`src/rtl/lif_pkg.sv`:
```
// Shared defaults and helpers for the time-multiplexed LIF neuron array.
package lif_pkg;

  localparam int unsigned DEF_WIDTH       = 8;
  localparam int unsigned DEF_NUM_NEURONS = 4;
  localparam int unsigned DEF_BETA_SHIFT  = 1;
  localparam int unsigned DEF_REFRACT     = 2;

  // Refractory counter width; at least one bit even when refractory is disabled.
  function automatic int unsigned refr_w(input int unsigned refract);
    return (refract < 1) ? 1 : $clog2(refract + 1);
  endfunction

  // Unsigned add clamped to 2^w-1 (w <= 32).
  function automatic logic [31:0] sat_add(input logic [31:0] a,
                                          input logic [31:0] b,
                                          input int unsigned w);
    logic [32:0] s;
    logic [32:0] mx;
    s  = {1'b0, a} + {1'b0, b};
    mx = (33'(1) << w) - 33'(1);
    return (s > mx) ? 32'(mx) : 32'(s);
  endfunction

endpackage

```
`src/rtl/lif_array_tm_if.sv`:
```
// Current-injection handshake and update/spike event stream of the neuron array.
interface lif_array_tm_if #(
  parameter int unsigned WIDTH = 8,
  parameter int unsigned IDX_W = 2
);
  logic             in_valid;
  logic             in_ready;
  logic [IDX_W-1:0] in_idx;
  logic [WIDTH-1:0] in_current;
  logic             out_valid;
  logic [IDX_W-1:0] out_idx;
  logic [WIDTH-1:0] out_state;
  logic             out_spike;
  logic             frame_done;

  modport master (
    output in_valid, in_idx, in_current,
    input  in_ready, out_valid, out_idx, out_state, out_spike, frame_done
  );

  modport slave (
    input  in_valid, in_idx, in_current,
    output in_ready, out_valid, out_idx, out_state, out_spike, frame_done
  );
endinterface

```
`src/rtl/lif_update.sv`:
```
// Single-neuron leak/integrate/fire step, purely combinational.
module lif_update
  import lif_pkg::*;
#(
  parameter int unsigned WIDTH      = DEF_WIDTH,
  parameter int unsigned BETA_SHIFT = DEF_BETA_SHIFT,
  parameter int unsigned REFRACT    = DEF_REFRACT,
  parameter int unsigned RW         = refr_w(DEF_REFRACT)
) (
  input  logic [WIDTH-1:0] state,
  input  logic [WIDTH-1:0] cur,
  input  logic [RW-1:0]    refr,
  input  logic [WIDTH-1:0] threshold,
  output logic [WIDTH-1:0] next_state,
  output logic [RW-1:0]    next_refr,
  output logic             spike
);

  logic [WIDTH-1:0] sum;

  always_comb begin
    next_state = '0;
    next_refr  = refr;
    spike      = 1'b0;
    sum        = '0;
    if (refr != '0) begin
      // Refractory: input current is dropped and membrane held at zero.
      next_refr = refr - RW'(1);
    end else begin
      sum = WIDTH'(sat_add(32'(cur), 32'(state >> BETA_SHIFT), WIDTH));
      if (sum >= threshold) begin
        spike     = 1'b1;
        next_refr = RW'(REFRACT);
      end else begin
        next_state = sum;
      end
    end
  end

endmodule

```
`src/rtl/lif_array_tm.sv`:
```
// Time-multiplexed LIF neuron array: per-neuron storage, round-robin scheduler,
// single-slot current buffers and registered event output.
module lif_array_tm
  import lif_pkg::*;
#(
  parameter int unsigned WIDTH       = DEF_WIDTH,
  parameter int unsigned NUM_NEURONS = DEF_NUM_NEURONS,
  parameter int unsigned BETA_SHIFT  = DEF_BETA_SHIFT,
  parameter int unsigned REFRACT     = DEF_REFRACT
) (
  input  logic                 clk,
  input  logic                 rst,
  input  logic                 en,
  input  logic [WIDTH-1:0]     cfg_threshold,
  lif_array_tm_if.slave        bus
);

  localparam int unsigned IDX_W = $clog2(NUM_NEURONS);
  localparam int unsigned RW    = refr_w(REFRACT);
  localparam logic [IDX_W-1:0] LAST = IDX_W'(NUM_NEURONS - 1);

  logic [WIDTH-1:0]       state_q [NUM_NEURONS];
  logic [WIDTH-1:0]       pend_q  [NUM_NEURONS];
  logic [RW-1:0]          refr_q  [NUM_NEURONS];
  logic [NUM_NEURONS-1:0] flag_q;
  logic [IDX_W-1:0]       ptr_q;

  logic [WIDTH-1:0] cur;
  logic [WIDTH-1:0] nxt_state;
  logic [RW-1:0]    nxt_refr;
  logic             spike;
  logic             accept;

  always_comb begin
    cur = flag_q[ptr_q] ? pend_q[ptr_q] : '0;
  end

  // A busy slot frees up in the cycle its neuron is being consumed.
  assign bus.in_ready = !flag_q[bus.in_idx] | (en & (ptr_q == bus.in_idx));
  assign accept       = bus.in_valid & bus.in_ready;

  lif_update #(
    .WIDTH      (WIDTH),
    .BETA_SHIFT (BETA_SHIFT),
    .REFRACT    (REFRACT),
    .RW         (RW)
  ) u_update (
    .state      (state_q[ptr_q]),
    .cur        (cur),
    .refr       (refr_q[ptr_q]),
    .threshold  (cfg_threshold),
    .next_state (nxt_state),
    .next_refr  (nxt_refr),
    .spike      (spike)
  );

  // Neuron storage and scheduler; a same-neuron write lands after the clear.
  always_ff @(posedge clk or posedge rst) begin
    if (rst) begin
      for (int i = 0; i < int'(NUM_NEURONS); i++) begin
        state_q[i] <= '0;
        pend_q[i]  <= '0;
        refr_q[i]  <= '0;
      end
      flag_q <= '0;
      ptr_q  <= '0;
    end else begin
      if (en) begin
        state_q[ptr_q] <= nxt_state;
        refr_q[ptr_q]  <= nxt_refr;
        flag_q[ptr_q]  <= 1'b0;
        ptr_q          <= (ptr_q == LAST) ? '0 : ptr_q + IDX_W'(1);
      end
      if (accept) begin
        pend_q[bus.in_idx] <= bus.in_current;
        flag_q[bus.in_idx] <= 1'b1;
      end
    end
  end

  // Event output stage.
  always_ff @(posedge clk or posedge rst) begin
    if (rst) begin
      bus.out_valid  <= 1'b0;
      bus.out_idx    <= '0;
      bus.out_state  <= '0;
      bus.out_spike  <= 1'b0;
      bus.frame_done <= 1'b0;
    end else begin
      bus.out_valid  <= en;
      bus.out_spike  <= en & spike;
      bus.frame_done <= en & (ptr_q == LAST);
      if (en) begin
        bus.out_idx   <= ptr_q;
        bus.out_state <= nxt_state;
      end
    end
  end

endmodule

```
`src/flat_wrapper.sv`:
```
// flat-port wrapper written by rule: the top's interface ports become plain ports
module lif_array_tm_flat import lif_pkg::*;
#(
  parameter int unsigned WIDTH       = DEF_WIDTH,
  parameter int unsigned NUM_NEURONS = DEF_NUM_NEURONS,
  parameter int unsigned BETA_SHIFT  = DEF_BETA_SHIFT,
  parameter int unsigned REFRACT     = DEF_REFRACT
)
  (clk, rst, en, cfg_threshold, bus_in_valid, bus_in_idx, bus_in_current, bus_in_ready, bus_out_valid, bus_out_idx, bus_out_state, bus_out_spike, bus_frame_done);
  lif_array_tm_if #(.WIDTH(WIDTH), .IDX_W(2)) bus_i ();
  input  logic clk;
  input  logic rst;
  input  logic en;
  input  logic [WIDTH-1:0] cfg_threshold;
  input wire logic [$bits(bus_i.in_valid)-1:0] bus_in_valid;
  input wire logic [$bits(bus_i.in_idx)-1:0] bus_in_idx;
  input wire logic [$bits(bus_i.in_current)-1:0] bus_in_current;
  output wire logic [$bits(bus_i.in_ready)-1:0] bus_in_ready;
  output wire logic [$bits(bus_i.out_valid)-1:0] bus_out_valid;
  output wire logic [$bits(bus_i.out_idx)-1:0] bus_out_idx;
  output wire logic [$bits(bus_i.out_state)-1:0] bus_out_state;
  output wire logic [$bits(bus_i.out_spike)-1:0] bus_out_spike;
  output wire logic [$bits(bus_i.frame_done)-1:0] bus_frame_done;
  assign bus_i.in_valid = bus_in_valid;
  assign bus_i.in_idx = bus_in_idx;
  assign bus_i.in_current = bus_in_current;
  assign bus_in_ready = bus_i.in_ready;
  assign bus_out_valid = bus_i.out_valid;
  assign bus_out_idx = bus_i.out_idx;
  assign bus_out_state = bus_i.out_state;
  assign bus_out_spike = bus_i.out_spike;
  assign bus_frame_done = bus_i.frame_done;
  lif_array_tm #(.WIDTH(WIDTH), .NUM_NEURONS(NUM_NEURONS), .BETA_SHIFT(BETA_SHIFT), .REFRACT(REFRACT)) u_core (.clk(clk), .rst(rst), .en(en), .cfg_threshold(cfg_threshold), .bus(bus_i));
endmodule
```
`config.mk`:
```
export PLATFORM = asap7
export DESIGN_NAME = lif_array_tm_flat
export DESIGN_NICKNAME = d
export VERILOG_FILES = /design/src/rtl/lif_pkg.sv /design/src/rtl/lif_array_tm_if.sv /design/src/rtl/lif_update.sv /design/src/rtl/lif_array_tm.sv /design/src/flat_wrapper.sv
export SDC_FILE = /design/constraint.sdc
export NUM_CORES = 1
export LEC_CHECK = 0
export BUFFER_PORTS_ARGS = -buffer_cell BUFx2_ASAP7_75t_R
export CORE_UTILIZATION = 45
export CORNER = BC
export CTS_CLUSTER_DIAMETER = 25
export DETAILED_ROUTE_END_ITERATION = 6
export GPL_ROUTABILITY_DRIVEN = 0
export PLACE_DENSITY = 0.74
export SETUP_SLACK_MARGIN = 10.0
export SLEW_MARGIN = 20
export SYNTH_ARGS = -nofsm -noshare
export SYNTH_HDL_FRONTEND = slang
export SYNTH_SLANG_ARGS = --single-unit
export TNS_END_PERCENT = 100
```
`constraint.sdc`:
```
# times in ps, capacitances in fF
create_clock -name clk -period 880 [get_ports clk]
set_clock_uncertainty 20 [all_clocks]
set_input_delay 176 -clock clk [delete_from_list [all_inputs] [get_ports clk]]
set_output_delay 176 -clock clk [all_outputs]
set_load 5 [all_outputs]
```
# ---- Yosys cells after proc, flatten, opt, wreduce, memory -nomap -nowiden
# Index checks and enable logic that the tools add are counted.
dict set report classes {
  n_reduce_logical 6
  mux 37
  magnitude_cmp 10
  bitwise 10
  n_addsub 3
  eq_ne 2
}
# cell n
set op_table {}
lappend op_table {{$mux 8} 10}
lappend op_table {{$bwmux 32} 2}
lappend op_table {{$bmux 8 s2} 2}
lappend op_table {{$demux 8 s2} 2}
lappend op_table {{$mux 2} 6}
lappend op_table {{$add 8x7->9} 1}
lappend op_table {{$gt 9x8->1 const B} 1}
lappend op_table {{$bwmux 8} 1}
lappend op_table {{$ge 8x8->1} 1}
lappend op_table {{$mux 4} 2}
lappend op_table {{$ge 3x3->1 const B} 2}
lappend op_table {{$lt 2x3->1 const B} 2}
lappend op_table {{$lt 3x1->1 const B} 2}
lappend op_table {{$mux 1} 6}
lappend op_table {{$not 2->3} 2}
lappend op_table {{$and 1x1->1} 4}
lappend op_table {{$and 4x4->4} 1}
lappend op_table {{$bmux 1 s2} 2}
lappend op_table {{$bmux 2 s2} 1}
lappend op_table {{$demux 1 s2} 2}
lappend op_table {{$demux 2 s2} 1}
lappend op_table {{$ge 2x1->1 const B} 2}
lappend op_table {{$logic_and 1x1->1} 4}
lappend op_table {{$not 4->4} 1}
lappend op_table {{other kinds (8)} 8}
dict set report word_totals {
  output_inout_bits 14
  regBits 91
  input_bits 22
}

# ---- Longest topological paths before layout
# Gate-level depths: netlist of the first run.
dict set report depth {
  word_depth 12
  ltp_mapped 21
  depth_no_buf 15
}

# ---- Modules after synthesis
# A second synthesis of the first run with hierarchy kept.
dict set report hier_totals {
  hier_cells 580
  hier_area_um2 81.721
}
# mod seq_area_each_um2 area_each_um2 instances cells_per_inst
set modules_own_cells {}
lappend modules_own_cells {lif_array_tm 34.496 69.911 1 479}
lappend modules_own_cells {lif_update 0.000 11.810 1 101}

# ---- Least setup slack after synthesis of the first run
# OpenSTA, ideal clock, no wires.
dict set report synth_path {
  kind {register to register}
  from {register u_core.ptr_q[1]}
  to {register u_core.state_q[10] (netlist name)}
  stages_incl_launch_ff 21
  setup_ps 15.6
  required_ps 844.4
  n_path_buf 5
  t_arrival_ps 440.2
  slack_ps 404.2
  cell_sequence {DFFASRHQNx1 BUFx6f BUFx6f AND2x4 AO211x2 NAND2x2 BUFx3 AND2x2 FAx1 AOI21x1 OA222x2 AO211x2 AND4x1 XNOR2x2 NAND2x1 XNOR2x2 AND3x1 OR4x1 BUFx6f BUFx12f OAI22x1}
}
dict set report synth_via {
  elab_chain_cells 12
}
# item line_no
set synth_rtl {}
lappend synth_rtl {{start, declared} lif_array_tm.sv:26} ;# logic [IDX_W-1:0] ptr_q;
lappend synth_rtl {{start signal, assigned} lif_array_tm.sv:72} ;# ptr_q <= (ptr_q == LAST) ? '0 : ptr_q + IDX_W'(1);
lappend synth_rtl {{$not 2->3 (implied by the code)} -}
lappend synth_rtl {{$bmux 8 s2} lif_array_tm.sv:35} ;# cur = flag_q[ptr_q] ? pend_q[ptr_q] : '0;
lappend synth_rtl {{$mux 8 (implied by the code) (2 in a row)} lif_array_tm.sv:35}
lappend synth_rtl {{$mux 8} lif_array_tm.sv:35}
lappend synth_rtl {{$add 8x7->9} lif_pkg.sv:20} ;# s = {1'b0, a} + {1'b0, b};
lappend synth_rtl {{$gt 9x8->1} lif_pkg.sv:22} ;# return (s > mx) ? 32'(mx) : 32'(s);
lappend synth_rtl {{$mux 8} lif_pkg.sv:22}
lappend synth_rtl {{$ge 8x8->1} lif_update.sv:31} ;# if (sum >= threshold) begin
lappend synth_rtl {{$mux 8} lif_update.sv:31}
lappend synth_rtl {{$mux 8} lif_update.sv:26} ;# if (refr != '0) begin
lappend synth_rtl {{$bwmux 32 (*)} lif_array_tm.sv:69} ;# state_q[ptr_q] <= nxt_state;
lappend synth_rtl {{end signal, assigned by index} lif_array_tm.sv:69}
lappend synth_rtl {{end, declared} lif_array_tm.sv:22} ;# logic [WIDTH-1:0] state_q [NUM_NEURONS];
# Every way passes the cells marked *; elsewhere a longest branch is shown, timed or not. The select of a mux whose other input is x is not followed.
# A chain may end at the register's enable or synchronous reset.

# ---- Worst setup path after layout of the first run
dict set report layout_path {
  from {register u_core.ptr_q[1]}
  to {register u_core.state_q[4] (netlist name)}
}
# Same word-level chain as after synthesis.

==> flow_summary.ini, run 1 <==
[run_status]
status = complete, no violations

[clock_network]
cts_resized = 0
postCtsHoldBufs = 0
h-tree-depth = 3
clk_latency_ps = 49
numClockSinks = 87
cts.root.buffer_cell = BUFx4
clk_path_buf_depth = 2
cts_tree = built
cts_made_buffers = 9
cts_setup_buffers = 0
cts.clk_slew.worst_paths_ps = 20

[floorplan]
rows = 49
dieHeight_microns = 15.5
core_area_sq_um = 178
die_w_microns = 15.5
io_pins = 36
die-area_sq_um = 239
start_util_pct = 45.9

[routing]
num_vias = 5469
ant_nets = 0
wl_m3_microns = 799
vias_per_cell = 7.28
drtPass1Iterations = 4
wire_per_inst_microns = 2.09
drt_wl_total_mm = 1.57
route.detailed.drc = 0
wl_m2_microns = 582
m4WireLength_microns = 138
drtIter0Drc = 168

[yosys]
synthArstFlopShare_pct = 100
syn_area_per_cell_sq_um = 0.148
synth.top_cell.area_share_pct = 40.4
yosysMostFrequentCell = DFFASRHQNx1
seq_area_frac_synth_pct = 40.4
ys_ff_latch = 87
ys_warn_count = 1
yosys-top-cells-area = DFFASRHQNx1 (40%), NAND2x1 (8.1%), OAI22x1 (6.6%)
syn_area_sq_um = 81.7
synth_common_cells = DFFASRHQNx1 (87), NAND2x1 (76), AO21x1 (55)
synth_area_leader_cell = DFFASRHQNx1
synth_cells = 551
ys.flop_type = DFFASRHQNx1
ys_types = 44

[global_routing]
grt_pass1_wl_mm = 2.51
grt_max_degree = 71
grt_pass1_vias = 5063
grtUsageTotal_pct = 8.06
grt_overflow = 0

[cells_and_area]
multiInputGateArea_sq_um = 42.5
n_antenna_cell = 0
seqCellArea_sq_um = 33.0
design_area_sq_um = 88.8
area_growth_pct = 8.69
drive_gt1_share_pct = 30.3
final_core_util_pct = 49.9
final_nets = 671
nFillCells = 893

[timing]
max_freq_ghz = 1.51
setup_tns_ps = 0
period_share_pct = 75.3
slew_viol_final = 0
rsz0062_at_grt = no
setup_viol = 0
period_needed_ps = 662
setup_slack_ps = 218
hold_viol = 0
slew_headroom_pct = 40.3
worst-slew-pin-transition_ps = 191

[worst_setup_path]
cpMaxStageDelayCell = OR4x1
cp_max_fo = 60
crit_path_start_kind = flop
cp_slowest_stage_delay_ps = 70
cp.required_ps = 894
reg2reg_depth = 17
crit_arrival_ps = 676
worstSetupEndpointType = flop
path_class = reg2reg
r2r_end = u_core.state_q[4]
worstReg2RegStart = u_core.ptr_q[1]
worstPathCellList = BUFx3 -> INVx2 -> AO211x2 -> NAND2x2 -> AND2x2 -> FAx1 -> AOI21x1 -> OA222x2 -> AO211x2 -> AND4x1 -> XNOR2x2 -> NAND2x1 -> XNOR2x2 -> AND3x1 -> OR4x1 -> BUFx3 -> OAI22x1
rrSetupSlack_ps = 218

[min_path]
min_from = u_core.bus.out_state[3]
holdCritPathClass = reg2reg
whs_path_depth = 1
hold-path-endpoint = u_core.bus.out_state[3]

[place]
place_hpwl_mm = 1.12
post_dp_cell_area_sq_um = 87.1
io_buffers = 35
pre_cts_ws_ps = 232

[job]
drv_cap = 0
-- registers in the layout, summed over array words and instances, names as in the netlist --
name	flops
u_core.pend_q	32
u_core.refr_q	8
u_core.bus.out_idx	2
u_core.bus.out_spike	1
u_core.bus.out_valid	1
u_core.bus.frame_done	1
u_core.state_q	28
u_core.bus.out_state	8
u_core.flag_q	4
u_core.ptr_q	2
-- final cells by class --
class | instances | area share (%)
Multi-Input combinational cell | 378 | 47.9
Sequential cell | 87 | 37.1
Tie cell | 87 | 4.29
Timing Repair Buffer | 39 | 3.27
Tap cell | 98 | 3.22
Inverter | 46 | 2.33
Clock buffer | 12 | 1.46
Clock inverter | 4 | 0.394
-- per-stage QoR --
step / hold WS, ps / cells
floorplan: 16.2 / 637
global placement: 17.5 / 735
detailed placement: 17.6 / 735
CTS: 17.8 / 751
global route: 18.6 / 751
finish: 17.6 / 751
-- worst max-delay path: cells and delay by family (launching register included) --
family | cells | cell delay [ps]
AO/OA/AOI/OAI | 5 | 124
XOR/XNOR | 2 | 62
adder cells (fa/ha/maj) | 1 | 27
buffers and inverters | 3 | 164
flip-flops | 1 | 41
AND/OR/NAND/NOR | 6 | 172
-- cells by family after synthesis --
group                      count (synthesis)  share of synthesized area (%)
buffers and inverters                     85                           7.51
xor gates and xnor gates                  18                           3.53
other                                      1                         0.0535
AOI/OAI and AO/OA                        204                           30.9
DFF                                       87                           40.4
and+or+nand+nor                          150                           16.6
adders and majority gates                  6                           1.05
-- worst max-delay path by stage --
stage          cells after the start                  to             from  slack, ps
2_1_floorplan                     20  u_core.state_q[10]  u_core.ptr_q[1]        404
3_3_place_gp                      17  u_core.state_q[12]  u_core.ptr_q[1]        242
3_5_place_dp                      17   u_core.state_q[4]  u_core.ptr_q[1]        232
4_1_cts                           17   u_core.state_q[4]  u_core.ptr_q[1]        229
5_1_grt                           17  u_core.state_q[26]  u_core.ptr_q[1]        192
6_report                          17   u_core.state_q[4]  u_core.ptr_q[1]        218
-- cells in the final DEF (no fill, tap or decap), types with 3 or more instances in the layout --
cell / instances
BUFx4: 9
AND3x1: 7
OR2x2: 12
NOR2x1: 16
BUFx2: 37
AND2x2: 22
OR3x1: 5
OA21x2: 37
BUFx3: 4
NAND2x1: 76
OAI22x1: 37
AOI22x1: 3
XOR2x2: 4
AOI211x1: 7
TIEHIx1: 87
DFFASRHQNx1: 87
OR4x1: 4
INVx1: 43
AOI21x1: 6
AO21x1: 55
XNOR2x2: 14
MAJx2: 5
OAI21x1: 11
OA211x2: 22
AO211x2: 13
-- routing by layer --
layer	global-route usage [%]	vias up	share of wire [%]
M6	0	0	0
M7	0	-	0
M4	1.14	43	8.8
M3	16.6	331	51
M1	-	2015	-
M2	18.8	3080	37
M5	2.73	0	3.0
Power of run 1 is not shown: default switching activity piles up to over one toggle a cycle in this logic, so the estimate is an artifact.
==> run 2, diff against run 1 <==
--- a/config.mk
+++ b/config.mk
@@ -11,7 +11,7 @@
 export CTS_CLUSTER_DIAMETER = 25
 export DETAILED_ROUTE_END_ITERATION = 6
 export GPL_ROUTABILITY_DRIVEN = 0
-export PLACE_DENSITY = 0.74
+export PLACE_DENSITY = 0.76
 export SETUP_SLACK_MARGIN = 10.0
 export SLEW_MARGIN = 20
 export SYNTH_ARGS = -nofsm -noshare
==> constraint.sdc (replaced) <==
# times in ps, capacitances in fF
create_clock -name clk -period 590 [get_ports clk]
set_clock_uncertainty 20 [all_clocks]
set_input_delay 118 -clock clk [delete_from_list [all_inputs] [get_ports clk]]
set_output_delay 118 -clock clk [all_outputs]
set_load 5 [all_outputs]
==> run 2 against run 1 <==
- worst hold slack improved by 0.33 ps
- sequential share of layout area fell by 0.19 points
- cell count rose by 0.67%
- first-iteration DRC count fell by 14%
- wire length rose by 1.7%
- utilization rose by 0.26 points
- via count rose by 0.62%
- critical path type unchanged
==> flow_summary.ini, run 2 (synthesis gave the netlist of run 1 again) <==
[run_status]
status = complete, no violations

[timing]
period_needed_ps = 555
setup_tns_ps = 0
rsz0062_at_grt = no
worst-slew-pin-transition_ps = 170
hold_viol = 0
slew_headroom_pct = 47.0
setup_viol = 0
max_freq_ghz = 1.80
slew_viol_final = 0
period_share_pct = 94.1

[clock_network]
postCtsHoldBufs = 0
cts.root.buffer_cell = BUFx4
cts.clk_slew.worst_paths_ps = 20
cts_setup_buffers = 0
cts_made_buffers = 9
cts_tree = built
numClockSinks = 87
clk_path_buf_depth = 2
clk_latency_ps = 48
h-tree-depth = 3
cts_resized = 0

[min_path]
min_from = u_core.bus.out_state[2]
whs_path_depth = 1
hold-path-endpoint = u_core.bus.out_state[2]
holdCritPathClass = reg2reg

[routing]
drtPass1Iterations = 4
drt_wl_total_mm = 1.60
route.detailed.drc = 0
ant_nets = 0
num_vias = 5503
wire_per_inst_microns = 2.11
drtIter0Drc = 145
vias_per_cell = 7.28

[cells_and_area]
area_growth_pct = 9.26
n_antenna_cell = 0
top_regs = u_core.pend_q: 32 flops, u_core.state_q: 28 flops
final_nets = 676
largest_reg_flops = 32
top_register = u_core.pend_q
drive_gt1_share_pct = 30.9
final_cell_mix = DFFASRHQNx1 (87), TIEHIx1 (87), NAND2x1 (76)

[worst_setup_path]
cp.required_ps = 603
worstSetupEndpointType = flop
r2r_end = u_core.state_q[12]
path_class = reg2reg
reg2reg_depth = 16
cp-startpoint = u_core.ptr_q[1]
worstReg2RegStart = u_core.ptr_q[1]
rrSetupSlack_ps = 35
cp_max_fo = 33
crit_path_start_kind = flop
crit_arrival_ps = 568

[floorplan]
io_pins = 36
die-area_sq_um = 239
dieHeight_microns = 15.5
core_area_sq_um = 178
start_util_pct = 45.9
rows = 49
die_w_microns = 15.5

[place]
place_hpwl_mm = 1.13
io_buffers = 35

[global_routing]
grt_max_degree = 50
grt_pass1_vias = 5150
grt_pass1_wl_mm = 2.59
grtUsageTotal_pct = 8.22
grt_overflow = 0

[job]
drv_cap = 0
run 2: cell count changes in the layout (fill, tap and decap cells not counted):
| cell | delta |
|---|---|
| BUFx12 | -1 |
| BUFx3 | +3 |
| BUFx6f | +2 |
| BUFx8 | +1 |
| INVx3 | +2 |
| BUFx2 | -1 |
| INVx5 | -1 |
run 2: critical path, cell delays in order, from the launching register on:
cell and delay, ps:
DFFASRHQNx1 75, BUFx3 46, NAND2x1 15, OA211x2 22, OA222x2 29, FAx1 28
AOI21x1 15, OA222x2 32, AO211x2 20, AND4x1 21, XNOR2x2 34, NAND2x1 14
XNOR2x2 28, AND3x1 16, OR4x1 58, BUFx6f 32, OAI22x1 16
run 2: how the worst max path moves through the flow:
stage,slack [ps],to,depth (start not counted)
detailed placement,46,u_core.state_q[2],16
global placement,56,u_core.state_q[2],16
floorplan,114,u_core.state_q[10],20
CTS,43,u_core.state_q[2],16
finish,35,u_core.state_q[12],16
global route,26,u_core.state_q[4],16
run 2: area by class of cell:
class                   count  area [sq um]
flip-flops and latches     87          33.0
well taps                  98          2.86
clock inverters             5         0.394
tie cells                  87          3.81
clock buffers              11          1.17
repair buffers             44          3.46
multi-input cells         378          42.5
inverters                  46          2.07
fillers                   891          88.6
run 2: per-stage QoR:
step / setup WS (ps) / std cells / utilization, % / hold WS [ps] / cell area, sq um
after floorplan: 114 / 637 / - / 16.2 / 85.5
after global placement: 56.3 / 740 / 49.3 / 17.8 / 87.7
after detailed placement: 46.0 / 740 / 49.3 / 17.4 / 87.7
after CTS: 43.1 / 756 / 50.2 / 18.0 / 89.3
after global routing: 26.2 / 756 / 50.2 / 19.1 / 89.3
final: 34.8 / 756 / 50.2 / 17.9 / 89.3
run 2: routing by layer:
metal	vias to the layer above	track usage, %	wire, microns
M1	2025	-	-
M2	3104	19.4	586
M3	331	17.0	824
M4	43	1.47	147
M5	0	2.08	36
M6	0	0	0
M7	-	0	0
Power of run 2 is left out for the same reason.
